==> src/rtl/uart_tx_arbiter.sv <==
// uart_tx_arbiter: round-robin share of one serial tx line (start, DATA_WIDTH bits LSB first, stop); UART_ARB_PARITY_EN adds even parity.
// Latency: byte accepted on the request cycle from IDLE, start bit on the next baud_tick; back-to-back frames have no idle bit.
// Backpressure: req_ready is a one-cycle strobe, only in IDLE or on the tick ending STOP; otherwise requesters hold.
module uart_tx_arbiter #(
  parameter int NUM_REQ = 4,
  parameter int DATA_WIDTH = 8,
  localparam int GRANT_W = $clog2(NUM_REQ)
) (
  input  logic                          clk,
  input  logic                          reset_n,
  input  logic                          baud_tick,
  input  logic [NUM_REQ-1:0]            req_valid,
  input  logic [NUM_REQ*DATA_WIDTH-1:0] req_data,
  output logic [NUM_REQ-1:0]            req_ready,
  output logic                          tx_out,
  output logic                          tx_busy,
  output logic [GRANT_W-1:0]            grant_id
);

  localparam int CNT_W = $clog2(DATA_WIDTH + 1);
  localparam logic [CNT_W-1:0] LAST_BIT = CNT_W'(DATA_WIDTH - 1);

`ifdef UART_ARB_PARITY_EN
  typedef enum logic [2:0] {S_IDLE, S_WAIT, S_START, S_DATA, S_PARITY, S_STOP} state_t;
`else
  typedef enum logic [2:0] {S_IDLE, S_WAIT, S_START, S_DATA, S_STOP} state_t;
`endif

  state_t                 state_q, state_d;
  logic [DATA_WIDTH-1:0]  shift_q, shift_d;
  logic [CNT_W-1:0]       cnt_q, cnt_d;
  logic [GRANT_W-1:0]     last_q, grant_q, pick, idx_g;
  logic [DATA_WIDTH-1:0]  pick_data;
  logic                   tx_q, tx_d;
  logic                   found, arb_en, accept;
`ifdef UART_ARB_PARITY_EN
  logic                   par_q, par_d;
`endif

  // Search starts one past the last grant so every requester gets a turn.
  always_comb begin
    found = 1'b0;
    pick  = last_q;
    idx_g = '0;
    for (int k = 1; k <= NUM_REQ; k++) begin
      idx_g = GRANT_W'((int'(last_q) + k) % NUM_REQ);
      if (!found && req_valid[idx_g]) begin
        found = 1'b1;
        pick  = idx_g;
      end
    end
  end

  always_comb begin
    pick_data = '0;
    for (int i = 0; i < NUM_REQ; i++) begin
      if (pick == GRANT_W'(i)) pick_data = req_data[i*DATA_WIDTH +: DATA_WIDTH];
    end
  end

  assign arb_en = (state_q == S_IDLE) || ((state_q == S_STOP) && baud_tick);
  assign accept = arb_en && found;

  always_comb begin
    req_ready = '0;
    if (accept) req_ready[pick] = 1'b1;
  end

  always_comb begin
    state_d = state_q;
    shift_d = shift_q;
    cnt_d   = cnt_q;
    tx_d    = 1'b1;
`ifdef UART_ARB_PARITY_EN
    par_d   = par_q;
`endif
    case (state_q)
      S_IDLE:  if (found) state_d = S_WAIT;
      S_WAIT:  if (baud_tick) state_d = S_START;
      S_START: begin
        if (baud_tick) begin
          state_d = S_DATA;
          cnt_d   = '0;
        end
      end
      S_DATA: begin
        if (baud_tick) begin
          shift_d = shift_q >> 1;
          cnt_d   = cnt_q + 1'b1;
          if (cnt_q == LAST_BIT) begin
`ifdef UART_ARB_PARITY_EN
            state_d = S_PARITY;
`else
            state_d = S_STOP;
`endif
          end
        end
      end
`ifdef UART_ARB_PARITY_EN
      S_PARITY: if (baud_tick) state_d = S_STOP;
`endif
      S_STOP: begin
        if (baud_tick) state_d = found ? S_START : S_IDLE;
      end
      default: state_d = S_IDLE;
    endcase

    if (accept) begin
      shift_d = pick_data;
`ifdef UART_ARB_PARITY_EN
      par_d   = ^pick_data;
`endif
    end

    // Line level is decoded from the next state so tx_out comes straight from a flop.
    case (state_d)
      S_START:  tx_d = 1'b0;
      S_DATA:   tx_d = shift_d[0];
`ifdef UART_ARB_PARITY_EN
      S_PARITY: tx_d = par_d;
`endif
      default:  tx_d = 1'b1;
    endcase
  end

  always_ff @(posedge clk or negedge reset_n) begin
    if (!reset_n) begin
      state_q <= S_IDLE;
      shift_q <= '0;
      cnt_q   <= '0;
      tx_q    <= 1'b1;
      grant_q <= '0;
      last_q  <= GRANT_W'(NUM_REQ - 1);
`ifdef UART_ARB_PARITY_EN
      par_q   <= 1'b0;
`endif
    end else begin
      state_q <= state_d;
      shift_q <= shift_d;
      cnt_q   <= cnt_d;
      tx_q    <= tx_d;
`ifdef UART_ARB_PARITY_EN
      par_q   <= par_d;
`endif
      if (accept) begin
        grant_q <= pick;
        last_q  <= pick;
      end
    end
  end

  assign tx_out   = tx_q;
  assign tx_busy  = (state_q != S_IDLE);
  assign grant_id = grant_q;

endmodule

==> config.mk <==
export PLATFORM = ihp-sg13g2
export DESIGN_NAME = uart_tx_arbiter
export DESIGN_NICKNAME = d
export VERILOG_FILES = /design/src/rtl/uart_tx_arbiter.sv
export SDC_FILE = /design/constraint.sdc
export NUM_CORES = 1
export LEC_CHECK = 0
export BUFFER_PORTS_ARGS = -buffer_cell sg13g2_buf_2
export CAP_MARGIN = 25
export CORE_MARGIN = 22
export CORE_UTILIZATION = 35
export CTS_BUF_LIST = sg13g2_buf_8
export DETAILED_ROUTE_END_ITERATION = 10
export HOLD_SLACK_MARGIN = 0.08
export PLACE_DENSITY = 0.61
export SYNTH_ARGS = -nofsm -noshare
export SYNTH_HDL_FRONTEND = slang
export SYNTH_SLANG_ARGS = --single-unit
==> constraint.sdc <==
create_clock -name clk -period 1.1 [get_ports clk]
set_input_delay 0.055 -clock clk [delete_from_list [all_inputs] [get_ports clk]]
set_output_delay 0.055 -clock clk [all_outputs]
set_load 0.03 [all_outputs]
==> impl_metrics.toml, run 1 <==
[worst_hold_path]
hold_class = "input pin to flip-flop"
worst_hold_path.endpoint = "state_q[0]$_DFF_PN0_"
worstHoldPathCells = 2
min_from = "baud_tick"

[routing]
vias = 1169
drtAntennaViolNets = 0
drc = 0
wl_mm = 5.03
via_per_inst = 5.44
initialDrtViolationCount = 53
drtPass1Iterations = 4
routedWlPerCell_um = 23.4

[synthesis]
yosysSeqAreaShare_pct = 41.2
netlist_area_um2 = 2380
synth.distinct_cells = 29
synth_flop_cell = "dfrbpq_1"
ys_warn_count = 1
syn_nets = 184
synthCells = 145
synth_seq_cells = 20
syn_area_per_cell_um2 = 16.4

[pwr]
ir_drop_mv = 8.00
p_leak_nw = 228
p_total_w = 0.00333
p_per_area_nw_per_um2 = 1050

[final_layout]
nets = 256
synthToLayoutAreaGrowth_pct = 33.1
fillers = 398
final_layout_size_suffix_gt1_share_pct = 36.3
num_antenna_cells = 0

[cts]
clk_pin_slew_ps = 30
cts_tree = "built"
cts_root_buffer = "buf_8"
htreeDepth = 2
clk_latency_ps = 140
clk_path_buf_depth = 2
cts_num_sinks = 20
cts-buffers-inserted = 5
cts_hold_buf = 0

[die]
die_area_um2 = 16000
die_w_um = 126
dieHeight_um = 126
io_pins = 47
core_um2 = 6520
num_rows = 21
nWellTaps = 0
start_util_pct = 36.5

[sta]
layout_min_cycle_time_ps = 1070
tightest_slew_ps = 234
finClkSkew_ps = 2.21
tns_ps = 0
finalHoldViolations = 0
fin_crit_sh_pct = 97.1
relSlewSlack_pct = 90.7
rsz0062_at_grt = "yes"
max_freq_mhz = 936
drv_fanout = 0
final-setup-viol-count = 0
slew_viol_final = 0

[run_status]
outcome = "complete, no violations"

[global_route]
grt_max_degree = 9
overflow = 0
grt_pass1_vias = 1316
grt_pass1_wl_mm = 7.86
track_usage_pct = 4.49
antenna_found_initial = 0

[critical_path]
worstPathMaxFanout = 8
r2r_setup_slack_ps = 40
cp.required_ps = 1040
cp-end-kind = "primary output"
worstPathArrival_ps = 1010
worst_r2r_endpoint = "shift_q[0]$_DFF_PN0_"
r2r_cells = 6
start_kind = "flip-flop"
crit_type = "flip-flop to primary output"
r2r_start = "last_q[0]$_DFFE_PN1P_"

[placement]
dp_hpwl_mm = 4.04
io_buffers = 46
gp_congestion = 0.596

[flow_run]
cap_violations = 0
==> kinds of logic (layout without fill, tap and decap cells) <==
logic type	Yosys count	in the layout	synth area share, %
simple gates	42	42	17.2
flops	20	20	41.2
buf+inv	38	108	11.8
mux	11	11	15.3
compound gates	34	34	14.6
==> report_power, final <==
group,switching [W],total (W),internal [W]
clock,0.000185,0.000520,0.000334
combinational,0.000579,0.00134,0.000757
sequential,0.000116,0.00147,0.00136
==> routing by layer <==
layer   vias to the layer above  routed length [um]  global-route usage (%)
Metal3                        2                2770                    8.84
Metal5                        -                   0                       0
Metal1                      663                   -                       -
Metal2                      504                2260                    9.11
Metal4                        0                   7                       0
==> worst max-delay path by stage <==
stage	startpoint	to	slack (ps)	cells after the start
3_3_place_gp	last_q[0]$_DFFE_PN1P_	shift_q[0]$_DFF_PN0_	60	5
4_1_cts	last_q[0]$_DFFE_PN1P_	shift_q[7]$_DFFE_PN0P_	-20	7
6_report	state_q[2]$_DFF_PN0_	req_ready[1]	30	5
5_1_grt	last_q[0]$_DFFE_PN1P_	req_ready[2]	-50	8
3_5_place_dp	last_q[0]$_DFFE_PN1P_	shift_q[0]$_DFF_PN0_	30	5
2_1_floorplan	last_q[0]$_DFFE_PN1P_	req_ready[0]	20	6
==> final cells by class <==
cell class                 instances  area, um2  area share (%)
timing repair buffer              70        708            22.4
sequential                        20        983            31.1
clock buffer                       5        118            3.73
multi-input combinational         87       1160            36.6
inverter                          33        196            6.20
==> synthesized netlist by cell type, types with 2 or more instances <==
master	count	area share (%)
nand3b_1	2	1.1
a21oi_1	6	2.3
nor3_1	7	2.7
dfrbpq_1	20	41
nor2b_1	3	1.1
nand2b_1	5	1.9
a22oi_1	10	4.6
nor4_2	2	1.8
inv_1	33	7.6
o21ai_1	13	5.0
mux4_1	8	13
a21o_1	4	2.1
mux2_2	2	1.7
nand3_1	2	0.76
nand2_1	8	2.4
nor2_1	6	1.8
nor2_2	2	0.92
==> sequential cells by signal, summed over array words and instances (netlist names) <==
signal	cells
cnt_q	4
shift_q	8
grant_id	2
state_q	3
last_q	2
tx_out	1
==> worst max-delay path, cell delays in order, from the launching register on <==
cell	delay (ps)
dfrbpq_2	190
nor2b_2	100
or4_1	230
buf_8	100
nor3_1	110
buf_2	140
==> placed cells by master (no fill, tap or decap) <==
| cell | count |
|---|---|
| buf_2 | 44 |
| nor3_1 | 5 |
| a22oi_1 | 10 |
| and2_1 | 1 |
| or4_1 | 1 |
| a221oi_1 | 1 |
| a21oi_2 | 2 |
| nand2b_1 | 5 |
| buf_1 | 17 |
| nor2_1 | 6 |
| buf_8 | 11 |
| nand3_1 | 2 |
| or3_1 | 1 |
| nor2b_1 | 1 |
| or2_1 | 1 |
| a21oi_1 | 4 |
| mux2_1 | 1 |
| inv_1 | 30 |
| inv_8 | 1 |
| mux4_1 | 8 |
| nor2_2 | 2 |
| nand2_1 | 6 |
| o21ai_1 | 13 |
| nand2_2 | 2 |
| nor3_2 | 3 |
| inv_2 | 2 |
| nor2b_2 | 2 |
| dfrbpq_2 | 2 |
| mux2_2 | 2 |
| buf_4 | 3 |
| nor4_2 | 2 |
| a21o_1 | 4 |
| nand3b_1 | 2 |
| dfrbpq_1 | 18 |
==> per-stage QoR <==
step / worst slack (ps) / cells / area [um2] / hold slack [ps] / utilization (%)
finish: 31.7 / 215 / 3160 / 147 / 48.5
detailed placement: 28.8 / 202 / 2830 / 274 / 43.5
CTS: -17.0 / 209 / 3030 / 123 / 46.5
global placement: 55.5 / 202 / 2830 / 280 / 43.5
floorplan: 24.7 / 145 / 2380 / 152 / -
global route: -47.4 / 215 / 3160 / 156 / 48.5
==> what timing repair did <==
action,CTS,global route
setup buffers,2,6
gates cloned,0,0
setup endpoints to repair,4,12
pin swaps,3,5
gates resized for setup,11,13
Note: power is estimated with default switching activity, not from simulation.
==> run 2: changes to the inputs <==
==> constraint.sdc (replaced) <==
create_clock -name clk -period 1.1 [get_ports clk]
set_input_delay 0.22 -clock clk [delete_from_list [all_inputs] [get_ports clk]]
set_output_delay 0.22 -clock clk [all_outputs]
set_load 0.03 [all_outputs]
==> impl_metrics.toml, run 2 (synthesized netlist as in run 1, its figures left out) <==
[pwr]
p_total_w = 0.00337
p_per_area_nw_per_um2 = 1030
ir_drop_mv = 10.6
p_leak_nw = 224

[critical_path]
worst-path-buf-inv = 2
crit_path_frequent_cell = "buf_8"
critPathTopFamily = "simple AND/OR/NAND/NOR gates"
cp-end-kind = "primary output"
timing.critical_path.cells = "nand2_2, nor2b_2, mux2_2, buf_8, nor3_2, buf_8"
slowest_stage = "dfrbpq_2"
cp.required_ps = 880
worstPathMaxFanout = 4
crit_type = "flip-flop to primary output"
slowest_delay_ps = 200
start_kind = "flip-flop"
worstPathArrival_ps = 1000

[cts]
clk_path_buf_depth = 2
cts_hold_buf = 0
cts_num_sinks = 20
cts_root_buffer = "buf_8"
clk_pin_slew_ps = 20
cts_tree = "built"
cts-buffers-inserted = 5
htreeDepth = 2
clk_latency_ps = 140

[sta]
holdWs_ps = 301
tns_ps = -919
tightest_slew_ps = 177
relSlewSlack_pct = 93.0
final-setup-viol-count = 12
fin_crit_sh_pct = 111
rsz0062_at_grt = "yes"
layout_min_cycle_time_ps = 1220
slew_viol_final = 0
drv_fanout = 0
max_freq_mhz = 818
finClkSkew_ps = 0.579
finalHoldViolations = 0
timing.final.ws_setup_ps = -122

[routing]
initialDrtViolationCount = 83
via_per_inst = 5.67
drc = 0
drtAntennaViolNets = 0
vias = 1287
wl_mm = 5.65
wl_metal3_mm = 2.78
topRoutingLayerUsed = "Metal4"
routedWlPerCell_um = 24.9
metal2Wirelength_mm = 2.73
drtPass1Iterations = 4
metal4_length_um = 139

[run_status]
violations = "setup timing"
outcome = "finished with violations"

[final_layout]
multi_input_area_um2 = 1170
final_common_cell = "buf_2"
final_layout_size_suffix_gt1_share_pct = 36.6
reg_top3 = "shift_q (8), cnt_q (4), state_q (3)"
top_register = "shift_q"
fin_area_um2 = 3280
synthToLayoutAreaGrowth_pct = 37.9
utilization_pct = 50.3
regArea_um2 = 983
fillers = 388
nets = 268
largest_reg_flops = 8
final_cell_mix = "49 x buf_2, 31 x inv_1, 24 x buf_1, 18 x dfrbpq_1, 13 x o21ai_1"
num_antenna_cells = 0

[global_route]
grt_max_degree = 9
grt_pass1_vias = 1439
antenna_found_initial = 0
overflow = 0
grt_pass1_wl_mm = 8.85
track_usage_pct = 5.02

[placement]
gp_congestion = 0.599
dp_hpwl_mm = 4.53
io_buffers = 46
dpl-instance-area_um2 = 2980

[die]
num_rows = 21
io_pins = 47
start_util_pct = 36.5
die_area_um2 = 16000
die_w_um = 126
core_um2 = 6520
dieHeight_um = 126
nWellTaps = 0

[flow_run]
cap_violations = 0

[worst_hold_path]
hold_class = "flip-flop to flip-flop"
## run 2: cell types whose count changed in the layout (fill, tap and decap cells not counted), sizes merged
cell  previous run  this run
buf             75        87
## run 2: area by class of cell
class,instances,area share [%]
clock buffers,5,3.60
inverters,33,5.92
multi-input cells,87,35.7
flip-flops and latches,20,30.0
repair buffers,82,24.8
## run 2: worst reg2reg max path: cells and delay by family, from the launching register on
kind	cells	stage delay [ps]
buffers and inverters	2	210
and+or+nand+nor	1	90
AOI/OAI and AO/OA	2	180
DFF	1	200
muxes	2	420
## run 2: report_power, final
group          switching (W)  internal [W]
combinational       0.000614      0.000767
clock               0.000178      0.000334
sequential          0.000122       0.00136
## run 2: per-stage QoR
stage / setup WS, ps / std cells
global route: -197 / 227
global placement: -71.6 / 210
finish: -122 / 227
CTS: -93.0 / 224
detailed placement: -110 / 210
floorplan: -9.59 / 145
## run 2: final timing paths
| kind | startpoint | end | slack (ps) | depth (start not counted) |
|---|---|---|---|---|
| max | last_q[0]$_DFFE_PN1P_ | req_ready[3] | -120 | 6 |
| min | grant_id[1]$_DFFE_PN0P_ | grant_id[1]$_DFFE_PN0P_ | 300 | 2 |
| max reg2reg | last_q[0]$_DFFE_PN1P_ | shift_q[2]$_DFFE_PN0P_ | -120 | 7 |
| min reg2reg | grant_id[1]$_DFFE_PN0P_ | grant_id[1]$_DFFE_PN0P_ | 300 | 2 |
| max in group asynchronous | reset_n | cnt_q[1]$_DFFE_PN0P_ | 530 | 2 |
| min in group asynchronous | reset_n | state_q[1]$_DFF_PN0_ | 330 | 1 |
## run 2: layer usage
layer   vias to the layer above  global-route usage [%]
Metal1                      689                       -
Metal2                      574                    11.7
Metal3                       24                    8.71
Metal4                        0                       0
Metal5                        -                       0
## run 2: what timing repair did
item                                    4_1_cts  5_1_grt
resized for setup                             9        2
setup buffers                                 9        3
endpoints found under the setup margin        7       15
pin swaps                                     5        3
